===== src/rtl/weight_row_reader_if.sv =====
// Valid/ready beat stream carrying one ternary weight, its offset within the
// row and a last-of-row flag. The reader drives it through the master modport.
interface weight_row_reader_if #(
  parameter int DATA_WIDTH = 2,
  parameter int ADDR_WIDTH = 10
);
  logic                  out_valid;
  logic                  out_ready;
  logic [DATA_WIDTH-1:0] out_data;
  logic [ADDR_WIDTH-1:0] out_index;
  logic                  out_last;

  modport master (
    output out_valid, out_data, out_index, out_last,
    input  out_ready
  );

  modport slave (
    input  out_valid, out_data, out_index, out_last,
    output out_ready
  );
endinterface


===== src/rtl/weight_row_reader.sv =====
// Streaming row reader for the ternary weight RAM. Walks a wrap-around address
// range on the combinational read port and delivers each weight through a
// 2-entry buffer so that a stalled consumer never loses a beat while full
// throughput is kept when the consumer is always ready.
module weight_row_reader #(
  parameter int DATA_WIDTH = 2,
  parameter int ADDR_WIDTH = 10,
  parameter int NUM_NEURON = 1024
) (
  input  logic                  clk,
  input  logic                  reset_l,
  input  logic                  start,
  input  logic [ADDR_WIDTH-1:0] base_addr,
  input  logic [ADDR_WIDTH:0]   length,
  output logic [ADDR_WIDTH-1:0] aout,
  input  logic [DATA_WIDTH-1:0] ram_dout,
  output logic                  busy,
  output logic                  done,
  weight_row_reader_if.master   out_bus
);

  // One extra bit so a full-depth row length and base+offset both fit.
  typedef logic [ADDR_WIDTH:0] wide_t;
  localparam wide_t NUM_W = wide_t'(NUM_NEURON);

  typedef enum logic [1:0] {IDLE, READ, DRAIN, DONE} state_t;
  state_t state_q, state_d;

  logic [ADDR_WIDTH-1:0] base_q;
  wide_t                 len_q;
  wide_t                 offset_q;
  wide_t                 len_clamped;
  wide_t                 addr_raw;
  wide_t                 addr_wrap;

  logic [DATA_WIDTH-1:0] buf_data  [2];
  logic [ADDR_WIDTH-1:0] buf_index [2];
  logic                  buf_last  [2];
  logic                  rd_ptr_q;
  logic                  wr_ptr_q;
  logic [1:0]            count_q;

  logic pop;
  logic push;
  logic issue_last;
  logic start_row;

  // Handshake, read-issue and address arithmetic; a pop in the same cycle
  // frees a slot so a full buffer can still accept a read when draining.
  always_comb begin
    len_clamped = (length > NUM_W) ? NUM_W : length;
    addr_raw    = wide_t'(base_q) + offset_q;
    addr_wrap   = (addr_raw >= NUM_W) ? (addr_raw - NUM_W) : addr_raw;
    pop         = (count_q != 2'd0) && out_bus.out_ready;
    push        = (state_q == READ) && ((count_q != 2'd2) || pop);
    issue_last  = (offset_q == (len_q - wide_t'(1)));
    aout        = push ? addr_wrap[ADDR_WIDTH-1:0] : '0;
  end

  // Next-state logic; DRAIN leaves as soon as the buffer will be empty so
  // done lands in the cycle right after the final beat is accepted.
  always_comb begin
    state_d   = state_q;
    start_row = 1'b0;
    case (state_q)
      IDLE: begin
        if (start) begin
          start_row = 1'b1;
          state_d   = (len_clamped == '0) ? DONE : READ;
        end
      end
      READ: begin
        if (push && issue_last) state_d = DRAIN;
      end
      DRAIN: begin
        if ((count_q == 2'd0) || ((count_q == 2'd1) && pop)) state_d = DONE;
      end
      DONE: begin
        state_d = IDLE;
      end
      default: begin
        state_d = IDLE;
      end
    endcase
  end

  // Status outputs and the head of the buffer presented downstream.
  always_comb begin
    busy              = (state_q == READ) || (state_q == DRAIN);
    done              = (state_q == DONE);
    out_bus.out_valid = (count_q != 2'd0);
    out_bus.out_data  = buf_data[rd_ptr_q];
    out_bus.out_index = buf_index[rd_ptr_q];
    out_bus.out_last  = buf_last[rd_ptr_q];
  end

  // State register.
  always_ff @(posedge clk or negedge reset_l) begin
    if (!reset_l) state_q <= IDLE;
    else          state_q <= state_d;
  end

  // Row parameters latched at start and the running read offset.
  always_ff @(posedge clk or negedge reset_l) begin
    if (!reset_l) begin
      base_q   <= '0;
      len_q    <= '0;
      offset_q <= '0;
    end else if (start_row) begin
      base_q   <= base_addr;
      len_q    <= len_clamped;
      offset_q <= '0;
    end else if (push) begin
      offset_q <= offset_q + wide_t'(1);
    end
  end

  // Two-entry output buffer; entries are tagged with their row offset.
  always_ff @(posedge clk or negedge reset_l) begin
    if (!reset_l) begin
      for (int i = 0; i < 2; i++) begin
        buf_data[i]  <= '0;
        buf_index[i] <= '0;
        buf_last[i]  <= 1'b0;
      end
      rd_ptr_q <= 1'b0;
      wr_ptr_q <= 1'b0;
      count_q  <= 2'd0;
    end else begin
      if (push) begin
        buf_data[wr_ptr_q]  <= ram_dout;
        buf_index[wr_ptr_q] <= offset_q[ADDR_WIDTH-1:0];
        buf_last[wr_ptr_q]  <= issue_last;
        wr_ptr_q            <= ~wr_ptr_q;
      end
      if (pop) rd_ptr_q <= ~rd_ptr_q;
      case ({push, pop})
        2'b10:   count_q <= count_q + 2'd1;
        2'b01:   count_q <= count_q - 2'd1;
        default: count_q <= count_q;
      endcase
    end
  end

endmodule

===== src/flat_wrapper.sv =====
// flat-port wrapper written by rule: the top's interface ports become plain ports
module weight_row_reader_flat 
#(
  parameter int DATA_WIDTH = 2,
  parameter int ADDR_WIDTH = 10,
  parameter int NUM_NEURON = 1024
)
  (clk, reset_l, start, base_addr, length, aout, ram_dout, busy, done, out_bus_out_valid, out_bus_out_data, out_bus_out_index, out_bus_out_last, out_bus_out_ready);
  weight_row_reader_if #(.DATA_WIDTH(DATA_WIDTH), .ADDR_WIDTH(ADDR_WIDTH)) out_bus_i ();
  input  logic clk;
  input  logic reset_l;
  input  logic start;
  input  logic [ADDR_WIDTH-1:0] base_addr;
  input  logic [ADDR_WIDTH:0] length;
  output logic [ADDR_WIDTH-1:0] aout;
  input  logic [DATA_WIDTH-1:0] ram_dout;
  output logic busy;
  output logic done;
  output wire logic [$bits(out_bus_i.out_valid)-1:0] out_bus_out_valid;
  output wire logic [$bits(out_bus_i.out_data)-1:0] out_bus_out_data;
  output wire logic [$bits(out_bus_i.out_index)-1:0] out_bus_out_index;
  output wire logic [$bits(out_bus_i.out_last)-1:0] out_bus_out_last;
  input wire logic [$bits(out_bus_i.out_ready)-1:0] out_bus_out_ready;
  assign out_bus_out_valid = out_bus_i.out_valid;
  assign out_bus_out_data = out_bus_i.out_data;
  assign out_bus_out_index = out_bus_i.out_index;
  assign out_bus_out_last = out_bus_i.out_last;
  assign out_bus_i.out_ready = out_bus_out_ready;
  weight_row_reader #(.DATA_WIDTH(DATA_WIDTH), .ADDR_WIDTH(ADDR_WIDTH), .NUM_NEURON(NUM_NEURON)) u_core (.clk(clk), .reset_l(reset_l), .start(start), .base_addr(base_addr), .length(length), .aout(aout), .ram_dout(ram_dout), .busy(busy), .done(done), .out_bus(out_bus_i));
endmodule

===== config.mk =====
export PLATFORM = asap7
export DESIGN_NAME = weight_row_reader_flat
export DESIGN_NICKNAME = d
export VERILOG_FILES = /design/src/rtl/weight_row_reader_if.sv /design/src/rtl/weight_row_reader.sv /design/src/flat_wrapper.sv
export SDC_FILE = /design/constraint.sdc
export NUM_CORES = 1
export LEC_CHECK = 0
export ABC_CLOCK_PERIOD_IN_PS = 496
export BUFFER_PORTS_ARGS = -buffer_cell BUFx2_ASAP7_75t_R
export CORE_MARGIN = 2
export CORE_UTILIZATION = 41
export CORNER = TC
export DETAILED_ROUTE_END_ITERATION = 7
export SETUP_SLACK_MARGIN = 15.0
export SYNTH_ARGS = -nofsm -noshare
export SYNTH_HDL_FRONTEND = slang
export SYNTH_SLANG_ARGS = --single-unit

===== constraint.sdc =====
# times in ps, capacitances in fF
create_clock -name clk -period 496 [get_ports clk]
set_input_delay 24.8 -clock clk [delete_from_list [all_inputs] [get_ports clk]]
set_output_delay 24.8 -clock clk [all_outputs]
set_load 1 [all_outputs]

After elaboration in Yosys (flattened, before gate mapping)
Index checks and enable logic that the tools add are counted.

cells by class
  add/subtract/negate cells = 6
  magnitude comparators = 5
  eq/ne operators = 11
  mux-type cells = 31
  bitwise gates (word level) = 4
  reductions and logical operators = 15

operator list
  cell                     count
  $mux W10                 6
  $mux W11                 3
  $bwmux W20               1
  $mux W2                  8
  $add A10 B11 Y11         1
  $add A11 B1 Y11 const B  1
  $eq A11 B11 Y1           1
  $ge A11 B11 Y1 const B   1
  $gt A11 B11 Y1 const B   1
  $logic_not A11 Y1        1
  $sub A11 B1 Y11 const B  1
  $demux W10 S1            1
  $sub A10 B1 Y10 const B  1
  $pmux W2 S4              1
  $eq A2 B1 Y1 const B     3
  $eq A2 B2 Y1 const B     3
  $mux W1                  6
  $reduce_bool A2 Y1       3
  $logic_and A1 B1 Y1      5
  $bwmux W4                1
  $ge A2 B2 Y1 const B     2
  $logic_not A2 Y1         2
  $ne A2 B1 Y1 const B     2
  $ne A2 B2 Y1 const B     2
  11 further kinds         15

storage, ports and cells
  register bits = 64
  input port bits = 27
  output and inout bits = 26
  word-level logic and storage cells = 85

Logic depth before layout (Yosys ltp)
Gate-level depths: netlist of run 1.

  depth after elaboration = 7
  depth in mapped cells = 9
  depth with buffers taken out = 9

Worst setup path before layout of run 1
No wires, ideal clock.

  path type = register to output
  start = register u_core.offset_q[0]
  end = output aout[7]
  data arrival time = 351.4 ps
  required time = 471.2 ps
  path slack = 119.8 ps
  stages on the path, launching flop included = 10
  buffers on the path = 0
  path through = DFFASRHQNx1 -> OR2x2 -> FAx1 -> FAx1 -> MAJx2 -> AO21x1 -> OA211x2 -> OR2x2 -> XNOR2x2 -> AND2x2

on the way
  word-level cells in the longest chain between the ends = 4
  elaborated cells on any way between the ends = 5
  classes of those cells = add/sub (2); order compare (1); mux (2)

RTL lines
  element                                            RTL line                  RTL
  start, declared                                    weight_row_reader.sv:31   wide_t offset_q;
  start signal, assigned                             weight_row_reader.sv:114  offset_q <= offset_q + wide_t'(1);
  $add A10 B11 Y11 *                                 weight_row_reader.sv:52   addr_raw = wide_t'(base_q) + offset_q;
  $sub A10 B1 Y10 or $ge A11 B11 Y1 (tied branches)  weight_row_reader.sv:53   addr_wrap = (addr_raw >= NUM_W) ? (addr_raw - NUM_W) : addr_raw;
  $mux W10 *                                         weight_row_reader.sv:53
  $mux W10 *                                         weight_row_reader.sv:57   aout = push ? addr_wrap[ADDR_WIDTH-1:0] : '0;
  end, declared                                      flat_wrapper.sv:15        output logic [ADDR_WIDTH-1:0] aout;

Mark *: on every way between the ends. The rest lies on a longest branch, timed or not.

Worst setup path in the final report of run 1
Ends and elaborated chain as after synthesis.

==> impl_metrics.env, run 1 <==
export IMPL_clk_transition_reported_paths_ps=21
export IMPL_leakagePower_nw=47.06
export IMPL_syn_cell_area_sq_um=58.47
export IMPL_synth_seq_cells=64
export IMPL_global_route_wire_length_before_repair_mm=1.888
export IMPL_critPathRequiredTime_ps=471
export IMPL_startpoint_type="flip-flop"
export IMPL_post_synth_inst_count=421
export IMPL_wl_per_cell_microns=1.874
export IMPL_final_instance_count_excl_fill=649
export IMPL_setup_violations=0
export IMPL_relSlewSlack_pct=26.76
export IMPL_floorplan_rows=43
export IMPL_rsz_0062_raised_after_global_routing="false"
export IMPL_layout_stage_area_growth_over_the_synthesis_result_pct=19.45
export IMPL_detail_route_drc_violations=0
export IMPL_path_max_fanout=4
export IMPL_clk_insertion_delay_late_ps=63
export IMPL_achievable_frequency_mhz=2156
export IMPL_die_w_microns=15.94
export IMPL_critical_path_buf_inv_count=1
export IMPL_detail_route_first_pass_iterations=4
export IMPL_fin_crit_sh_pct=93.50
export IMPL_worst_ep_arrival_time_ps=439
export IMPL_die_height_microns=15.94
export IMPL_port_buffers=52
export IMPL_fraction_of_layout_instances_using_a_drive_strength_above_1_pct=40.14
export IMPL_post_synth_and_or_nand_nor_area_fraction_pct=22.89
export IMPL_ioPinCount=53
export IMPL_place_inst=596
export IMPL_top_layer_used="M5"
export IMPL_worst_setup_path_end_kind="primary output"
export IMPL_cts_resized_gates=0
export IMPL_fin_nets=588
export IMPL_gp_congestion=0.5795
export IMPL_hold_class="in -> reg"
export IMPL_synth_compound_gate_area_share_pct=17.48
export IMPL_cap_violations=0
export IMPL_drt_initial_drc_count=93
export IMPL_cts_bufs_inserted=9
export IMPL_yosys_warnings=1
export IMPL_vias_per_cell=6.445
export IMPL_setup_ws_ps=32.22
export IMPL_slowest_delay_ps=75
export IMPL_yosysUniqueCellTypes=35
export IMPL_synth_xor_area_share_pct=9.352
export IMPL_largest_family_of_logic_cells_by_synthesized_area="simple AND/OR/NAND/NOR gates"
export IMPL_maximum_number_of_pins_on_one_net_before_global_route_repair=34
export IMPL_timing_clock_skew_ps=4.367
export IMPL_global_route_usage_total_pct=5.968
export IMPL_finalHoldViolations=0
export IMPL_die_area_sq_um=254.1
export IMPL_tritoncts="built"
export IMPL_worst_slew_pin_transition_ps=234.4
export IMPL_initial_utilization_pct=42.39
export IMPL_core_area_sq_um=137.9
export IMPL_dr_total_vias=4183
export IMPL_finalHoldWorstSlack_ps=3.361
export IMPL_synthAdderAreaFrac_pct=1.820
export IMPL_htree_levels=3
export IMPL_m3_length_microns=597
export IMPL_worst_path_max_delay_cell="DFFASRHQNx1_ASAP7_75t_R"
export IMPL_yosysSeqAreaShare_pct=41.50
export IMPL_max_vdd_ir_drop_uv=3308
export IMPL_global_route_overflow_total=0
export IMPL_clock_tree_buffer_depth=2
export IMPL_detail_route_antenna_nets=0
export IMPL_path_cells="OR2x2 > FAx1 > FAx1 > MAJx2 > AO21x1 > OA211x2 > OR2x2 > XNOR2x2 > AND2x2 > BUFx2"
export IMPL_m4RoutedLength_microns=98
export IMPL_status="completed"
export IMPL_antenna_cells_inserted=0
export IMPL_cpLargestDelayFamily="adder cells"
export IMPL_clkSinkCount=64
export IMPL_routed_wirelength_mm=1.216
export IMPL_grt_pass1_vias=3783
export IMPL_wirelength_m2_microns=468
export IMPL_timing_final_crit_period_ps=463.8
export IMPL_setup_total_negative_slack_ps=0
export IMPL_crit_type="reg -> out"
export IMPL_place_worst_setup_slack_ps=88.96
export IMPL_hpwl_microns=888.6
export IMPL_power_per_cell_area_mw_per_mm2=15340
export IMPL_syn_mean_instance_area_sq_um=0.1389
export IMPL_ctsRootBufferMaster="BUFx4_ASAP7_75t_R"
export IMPL_slew_violations=0
## worst paths after layout
kind / start / endpoint / slack, ps / cells past startpoint
setup / recovery: u_core.offset_q[0] / aout[7] / 32 / 10
hold reg to reg: u_core.buf_index[13] / u_core.buf_index[13] / 59 / 1
hold / removal: ram_dout[1] / u_core.buf_data[3] / 3 / 3
max in group asynchronous: reset_l / u_core.len_q[7] / 369 / 4
setup reg to reg: u_core.count_q[0] / u_core.buf_last[1] / 124 / 5
min in group asynchronous: reset_l / u_core.rd_ptr_q / 16 / 3
## cells in the final DEF, fill, tap and decap left out, drive strengths merged
master,instances
BUF,107
DFFASRHQN,64
TIEHI,64
INV,41
NAND2,39
OA21,37
AND3,36
AO21,36
XNOR2,21
AND2,15
NOR2,15
OR2,13
AOI21,13
XOR2,13
OR3,10
AND4,9
MAJ,5
OA211,5
OR4,4
OAI21,3
OAI22,2
OR5,2
AND5,2
NOR3,2
FA,2
AO221,1
AO211,1
OA33,1
## sequential cells by signal, summed over array words and instances (netlist names)
signal and cells:
u_core.buf_index 20, u_core.len_q 11, u_core.offset_q 11, u_core.base_q 10, u_core.buf_data 4, u_core.buf_last 2, u_core.count_q 2, u_core.state_q 2
u_core.rd_ptr_q 1, u_core.wr_ptr_q 1
## metrics by stage
| step | cell area [sq um] | power [mW] | util (%) |
|---|---|---|---|
| 2_1_floorplan | 61.22 | 0.8657 | - |
| 3_3_place_gp | 65.49 | 0.9665 | 47.48 |
| 3_5_place_dp | 65.49 | 0.9705 | 47.48 |
| 4_1_cts | 69.60 | 1.080 | 50.47 |
| 5_1_grt | 69.84 | 1.123 | 50.63 |
| 6_report | 69.84 | 1.071 | 50.63 |
## kinds of logic after synthesis
logic type	after synthesis
adders and majority gates	7
other	1
buffers and inverters	69
AOI/OAI and AO/OA	99
and+or+nand+nor	147
DFF	64
xor gates and xnor gates	34
## Yosys cell counts
master,number,share of area [%]
XOR2x2_ASAP7_75t_R,13,3.6
OAI22x1_ASAP7_75t_R,2,0.50
NOR2x1_ASAP7_75t_R,15,2.2
AO211x2_ASAP7_75t_R,1,0.40
BUFx6f_ASAP7_75t_R,2,0.50
BUFx3_ASAP7_75t_R,1,0.15
OAI21x1_ASAP7_75t_R,3,0.60
AND4x2_ASAP7_75t_R,4,0.80
AOI21x1_ASAP7_75t_R,13,2.6
AND3x1_ASAP7_75t_R,35,5.2
OA211x2_ASAP7_75t_R,5,1.0
DFFASRHQNx1_ASAP7_75t_R,64,41
AND2x2_ASAP7_75t_R,15,2.2
BUFx2_ASAP7_75t_R,25,3.1
AO21x2_ASAP7_75t_R,2,0.35
OR5x1_ASAP7_75t_R,2,0.40
AND3x2_ASAP7_75t_R,1,0.17
TIEHIx1_ASAP7_75t_R,1,0.075
AO221x1_ASAP7_75t_R,1,0.25
NAND2x1_ASAP7_75t_R,39,5.8
FAx1_ASAP7_75t_R,2,0.70
MAJx2_ASAP7_75t_R,5,1.1
NOR3x1_ASAP7_75t_R,2,0.55
AND5x1_ASAP7_75t_R,2,0.40
XNOR2x1_ASAP7_75t_R,1,0.30
XNOR2x2_ASAP7_75t_R,20,5.5
OA21x2_ASAP7_75t_R,37,6.5
OR3x1_ASAP7_75t_R,10,1.5
OR4x1_ASAP7_75t_R,4,0.70
AND4x1_ASAP7_75t_R,5,0.87
OA33x2_ASAP7_75t_R,1,0.25
INVx1_ASAP7_75t_R,39,2.9
INVx2_ASAP7_75t_R,2,0.20
OR2x2_ASAP7_75t_R,13,1.9
AO21x1_ASAP7_75t_R,34,5.1
## worst min-delay path: stages
cell and delay (ps):
BUFx2_ASAP7_75t_R 15, BUFx2_ASAP7_75t_R 18, OA21x2_ASAP7_75t_R 23
## per-layer routing
layer | track usage (%) | up-vias
M4 | 1.763 | 46
M5 | 2.439 | 0
M6 | 0 | 0
M3 | 12.02 | 217
M2 | 12.89 | 2316
M7 | 0 | -
M1 | - | 1604
## layout make-up
cell class,instances,area (sq um)
inverters,41,1.823
flip-flops and latches,64,24.26
multi-input cells,287,30.14
fillers,723,68.09
repair buffers,92,6.751
tie cells,64,2.799
clock buffers,15,1.560
well taps,86,2.508
## report_power, final
part	switching, mW	total (mW)	internal (mW)
combinational	0.267	0.628	0.361
sequential	0.0951	0.338	0.243
clock	0.0516	0.105	0.0537
## timing repair
item,CTS,global route
hold buffers,35,2
endpoints found under the hold margin,57,2
setup buffers,0,1
endpoints found under the setup margin,0,2
No activity file was read; power rests on OpenSTA's default activity.
==> run 2: changes to the inputs <==
==> constraint.sdc (replaced) <==
# times in ps, capacitances in fF
create_clock -name clk -period 496 [get_ports clk]
set_input_delay 24.8 -clock clk [delete_from_list [all_inputs] [get_ports clk]]
set_output_delay 24.8 -clock clk [all_outputs]
set_load 5 [all_outputs]
==> run 2 against run 1 <==
  * Maximum frequency hardly changed
  * Flip-flop and latch count stayed put
  * First-iteration DRC count is 16% higher
  * Sequential power hardly changed
  * Wire length is 0.49% higher
  * Utilization is 0.35 points higher
  * Critical endpoint unchanged
  * Largest power group unchanged
  * Highest routed layer unchanged
==> impl_metrics.env, run 2 (synthesis results as in run 1) <==
export IMPL_status="completed"
export IMPL_global_route_wire_length_before_repair_mm=1.945
export IMPL_clk_insertion_delay_late_ps=63
export IMPL_regMostFlops="u_core.buf_index"
export IMPL_slowest_delay_ps=70
export IMPL_detail_route_drc_violations=0
export IMPL_routed_wirelength_mm=1.222
export IMPL_floorplan_rows=43
export IMPL_worst_setup_path_end_kind="primary output"
export IMPL_seq_area_sq_um=24.26
export IMPL_die_height_microns=15.94
export IMPL_worst_ep_arrival_time_ps=439
export IMPL_hpwl_microns=889.5
export IMPL_m3_length_microns=600
export IMPL_detail_route_antenna_nets=0
export IMPL_place_inst=596
export IMPL_worst_setup_path_startpoint="u_core.base_q[0]"
export IMPL_fin_nets=590
export IMPL_cap_violations=0
export IMPL_die_area_sq_um=254.1
export IMPL_crit_type="reg -> out"
export IMPL_setup_total_negative_slack_ps=0
export IMPL_hold_class="in -> async"
export IMPL_r2r_slack_ps=122
export IMPL_path_max_fanout=3
export IMPL_port_buffers=52
export IMPL_power_per_cell_area_mw_per_mm2=16900
export IMPL_final_cell_mix="BUFx2_ASAP7_75t_R (89), DFFASRHQNx1_ASAP7_75t_R (64), TIEHIx1_ASAP7_75t_R (64)"
export IMPL_layout_stage_area_growth_over_the_synthesis_result_pct=20.27
export IMPL_place_worst_setup_slack_ps=78.84
export IMPL_htree_levels=3
export IMPL_wl_per_cell_microns=1.877
export IMPL_ioPinCount=53
export IMPL_final_common_cell="BUFx2_ASAP7_75t_R"
export IMPL_finalHoldViolations=0
export IMPL_clk_transition_reported_paths_ps=21
export IMPL_timing_final_crit_period_ps=463.3
export IMPL_fin_crit_sh_pct=93.41
export IMPL_rsz_0062_raised_after_global_routing="false"
export IMPL_global_route_overflow_total=0
export IMPL_path_cells="OR2x2 > FAx1 > FAx1 > MAJx2 > AO21x1 > OA211x2 > OR2x2 > XNOR2x2 > AND2x2 > BUFx3"
export IMPL_m4RoutedLength_microns=81
export IMPL_setup_violations=0
export IMPL_antenna_cells_inserted=0
export IMPL_leakagePower_nw=47.88
export IMPL_timing_rr_start="u_core.count_q[0]"
export IMPL_dr_total_vias=4185
export IMPL_critPathRequiredTime_ps=471
export IMPL_setup_ws_ps=32.68
export IMPL_cts_bufs_inserted=9
export IMPL_vias_per_cell=6.429
export IMPL_die_w_microns=15.94
export IMPL_initial_utilization_pct=42.39
export IMPL_largest_register_ff_count=20
export IMPL_grt_pass1_vias=3898
export IMPL_tritoncts="built"
export IMPL_layout_top_registers="u_core.buf_index (20), u_core.len_q (11), u_core.offset_q (11)"
export IMPL_slew_violations=0
export IMPL_worst_path_max_delay_cell="DFFASRHQNx1_ASAP7_75t_R"
export IMPL_ctsRootBufferMaster="BUFx4_ASAP7_75t_R"
export IMPL_max_vdd_ir_drop_uv=3614
export IMPL_global_route_usage_total_pct=6.086
export IMPL_fraction_of_layout_instances_using_a_drive_strength_above_1_pct=40.35
export IMPL_worst_slew_pin_transition_ps=235.4
export IMPL_relSlewSlack_pct=26.43
export IMPL_gp_congestion=0.5838
export IMPL_clock_tree_buffer_depth=2
export IMPL_detail_route_first_pass_iterations=4
export IMPL_startpoint_type="flip-flop"
export IMPL_total_power_mw=1.189
export IMPL_final_instance_count_excl_fill=651
export IMPL_clkSinkCount=64
export IMPL_achievable_frequency_mhz=2158
export IMPL_wirelength_m2_microns=481
export IMPL_drt_initial_drc_count=108
export IMPL_core_area_sq_um=137.9
export IMPL_maximum_number_of_pins_on_one_net_before_global_route_repair=34
export IMPL_layout_filler_cells=761
export IMPL_timing_clock_skew_ps=3.848
export IMPL_multi_input_area_sq_um=30.14
run 2: cell count changes in the layout (fill, tap and decap cells not counted), sizes merged:
cell,before,now
BUF,107,108
INV,41,42
run 2: worst max-delay path: cells and delay by family, from the launching register on:
kind / cells / cell delay (ps)
and+or+nand+nor: 3 / 76
buffers and inverters: 1 / 23
adders and majority gates: 3 / 114
xor gates and xnor gates: 1 / 28
AOI/OAI and AO/OA: 2 / 64
DFF: 1 / 70
run 2: final cells by class:
class	instances	area share (%)
Tie cell	64	3.981
Timing Repair Buffer	94	9.869
Clock inverter	1	0.1037
Clock buffer	14	2.530
Sequential cell	64	34.50
Tap cell	86	3.566
Inverter	41	2.592
Multi-Input combinational cell	287	42.86
run 2: per-stage QoR:
| step | utilization (%) | hold WS [ps] | area (sq um) |
|---|---|---|---|
| after floorplan | - | 3.637 | 61.22 |
| after global placement | 47.48 | 49.56 | 65.49 |
| after detailed placement | 47.48 | 49.82 | 65.49 |
| after CTS | 50.74 | 0.8219 | 69.98 |
| after global routing | 50.98 | 0.6675 | 70.32 |
| final | 50.98 | 0.8059 | 70.32 |
run 2: timing repair:
| item | CTS | global route |
|---|---|---|
| hold buffers | 35 | 2 |
| setup buffers | 1 | 2 |
| hold endpoints to repair | 57 | 2 |
| endpoints found under the setup margin | 2 | 1 |
| pin swaps | 0 | 2 |
| gates resized for setup | 0 | 1 |
run 2: path summary, 6_finish.rpt:
path / endpoint / cells after the start
setup / recovery: aout[7] / 10
hold / removal: u_core.rd_ptr_q / 2
setup reg to reg: u_core.buf_index[17] / 5
hold reg to reg: u_core.buf_index[13] / 1
max in group asynchronous: u_core.len_q[7] / 3
min in group clk: u_core.len_q[10] / 3
run 2: report_power, final:
part	internal [mW]	switching, mW	leakage [nW]	total, mW
Combinational	0.368	0.362	34.7	0.731
Sequential	0.243	0.0939	10.8	0.337
Clock	0.0671	0.0542	2.38	0.121
run 2: layer usage:
layer,part of all wire (%),vias to the layer above,GRT usage [%]
M4,6.6,54,1.794
M2,39,2338,13.10
M5,4.8,0,2.520
M1,-,1608,-
M7,0,-,0
M3,49,185,12.28
M6,0,0,0
==> run 3: changes to the inputs <==
--- a/config.mk
+++ b/config.mk
@@ -11,6 +11,7 @@
 export CORE_UTILIZATION = 41
 export CORNER = TC
 export DETAILED_ROUTE_END_ITERATION = 7
+export PLACE_DENSITY_LB_ADDON = 0.2
 export SETUP_SLACK_MARGIN = 15.0
 export SYNTH_ARGS = -nofsm -noshare
 export SYNTH_HDL_FRONTEND = slang
==> run 3 against run 2 <==
  * Cell count did not move
  * Highest routed layer unchanged
  * Count of clock-buffer cells in the layout rose by 1
  * Worst setup slack gained 0.49 ps
==> impl_metrics.env, run 3 (synthesis results as in run 1) <==
export IMPL_clk_insertion_delay_late_ps=62
export IMPL_worst_ep_arrival_time_ps=438
export IMPL_timing_clock_skew_ps=3.864
export IMPL_antenna_cells_inserted=0
export IMPL_r2r_worst_path_cells=5
export IMPL_finalHoldWorstSlack_ps=0.6466
export IMPL_core_area_sq_um=137.9
export IMPL_clock_tree_buffer_depth=2
export IMPL_crit_type="reg -> out"
export IMPL_gp_congestion=0.5929
export IMPL_clkSinkCount=64
export IMPL_leakagePower_nw=47.74
export IMPL_die_w_microns=15.94
export IMPL_maximum_number_of_pins_on_one_net_before_global_route_repair=34
export IMPL_path_max_fanout=3
export IMPL_global_route_overflow_total=0
export IMPL_fraction_of_layout_instances_using_a_drive_strength_above_1_pct=40.35
export IMPL_max_vdd_ir_drop_uv=3319
export IMPL_seq_area_sq_um=24.26
export IMPL_routed_wirelength_mm=1.199
export IMPL_global_route_usage_total_pct=5.924
export IMPL_drt_initial_drc_count=98
export IMPL_startpoint_type="flip-flop"
export IMPL_die_height_microns=15.94
export IMPL_detail_route_antenna_nets=0
export IMPL_m4RoutedLength_microns=94
export IMPL_ioPinCount=53
export IMPL_final_cell_mix="BUFx2_ASAP7_75t_R (91), DFFASRHQNx1_ASAP7_75t_R (64), TIEHIx1_ASAP7_75t_R (64)"
export IMPL_floorplan_rows=43
export IMPL_vias_per_cell=6.422
export IMPL_detail_route_drc_violations=0
export IMPL_rsz_0062_raised_after_global_routing="false"
export IMPL_die_area_sq_um=254.1
export IMPL_achievable_frequency_mhz=2161
export IMPL_timing_rr_start="u_core.count_q[0]"
export IMPL_power_per_cell_area_mw_per_mm2=16870
export IMPL_fin_crit_sh_pct=93.31
export IMPL_status="completed"
export IMPL_global_route_wire_length_before_repair_mm=1.906
export IMPL_setup_ws_ps=33.17
export IMPL_worst_slew_pin_transition_ps=245.9
export IMPL_grt_pass1_vias=3865
export IMPL_critical_path_reg2reg_endpoint="u_core.buf_last[1]"
export IMPL_cap_violations=0
export IMPL_worst_setup_path_end_kind="primary output"
export IMPL_fin_nets=589
export IMPL_total_power_mw=1.186
export IMPL_htree_levels=3
export IMPL_multi_input_area_sq_um=30.14
export IMPL_critPathRequiredTime_ps=471
export IMPL_layout_top_registers="u_core.buf_index (20), u_core.len_q (11), u_core.offset_q (11)"
export IMPL_ctsRootBufferMaster="BUFx4_ASAP7_75t_R"
export IMPL_final_common_cell="BUFx2_ASAP7_75t_R"
export IMPL_wl_per_cell_microns=1.842
export IMPL_initial_utilization_pct=42.39
export IMPL_dr_total_vias=4181
export IMPL_slew_violations=0
export IMPL_timing_final_crit_period_ps=462.8
export IMPL_port_buffers=52
export IMPL_setup_total_negative_slack_ps=0
export IMPL_cts_bufs_inserted=9
export IMPL_regMostFlops="u_core.buf_index"
export IMPL_hpwl_microns=873.3
export IMPL_detail_route_first_pass_iterations=4
export IMPL_hold_class="in -> async"
export IMPL_wirelength_m2_microns=467
export IMPL_m3_length_microns=587
export IMPL_tritoncts="built"
export IMPL_setup_violations=0
export IMPL_layout_stage_area_growth_over_the_synthesis_result_pct=20.17
export IMPL_finalHoldViolations=0
export IMPL_r2r_slack_ps=124
export IMPL_relSlewSlack_pct=23.14
export IMPL_place_worst_setup_slack_ps=79.45
export IMPL_clk_transition_reported_paths_ps=21
export IMPL_largest_register_ff_count=20
export IMPL_final_core_util_pct=50.94
export IMPL_layout_filler_cells=773
[run 3: repair_timing]
action,in CTS,in global routing
hold buffers,35,2
cloned,0,0
setup buffers,1,1
pin swaps,0,1
resized for setup,0,0
endpoints found under the setup margin,1,1
hold endpoints to repair,58,2
[run 3: worst max path at each step]
stage	start	endpoint	cells after the start
finish	u_core.base_q[0]	aout[7]	10
floorplan	u_core.offset_q[0]	aout[7]	9
global placement	u_core.offset_q[0]	aout[7]	10
global route	u_core.base_q[0]	aout[7]	10
detailed placement	u_core.offset_q[0]	aout[7]	10
CTS	u_core.base_q[0]	aout[7]	10
[run 3: through the flow]
step                instances  area, sq um
finish                    651        70.26
global route              651        70.26
CTS                       648        70.03
detailed placement        596        65.49
global placement          596        65.49
floorplan                 484        61.22
[run 3: power by group]
| group | internal [mW] | switching [mW] |
|---|---|---|
| clock network | 0.0673 | 0.0535 |
| registers | 0.243 | 0.0938 |
| logic | 0.366 | 0.362 |
[run 3: per-layer routing]
layer  up-vias  GRT usage, %  part of all wire, %
M1        1608             -                    -
M2        2305         13.19                   39
M3         220         11.72                   49
M4          48         1.778                  7.8
M5           0         2.228                  4.2
M6           0             0                    0
M7           -             0                    0
[run 3: worst max-delay path: stages (launching register included)]
cell	delay (ps)
DFFASRHQNx1_ASAP7_75t_R	71
OR2x2_ASAP7_75t_R	31
FAx1_ASAP7_75t_R	38
FAx1_ASAP7_75t_R	35
MAJx2_ASAP7_75t_R	36
AO21x1_ASAP7_75t_R	24
OA211x2_ASAP7_75t_R	39
OR2x2_ASAP7_75t_R	26
XNOR2x2_ASAP7_75t_R	29
AND2x2_ASAP7_75t_R	19
BUFx2_ASAP7_75t_R	27
[run 3: area by class of cell]
cell class	count	area share, %
repair buffers	93	9.732
multi-input cells	287	42.89
tie cells	64	3.984
clock buffers	15	2.594
inverters	41	2.594
well taps	86	3.569
flip-flops and latches	64	34.53
clock inverters	1	0.1038
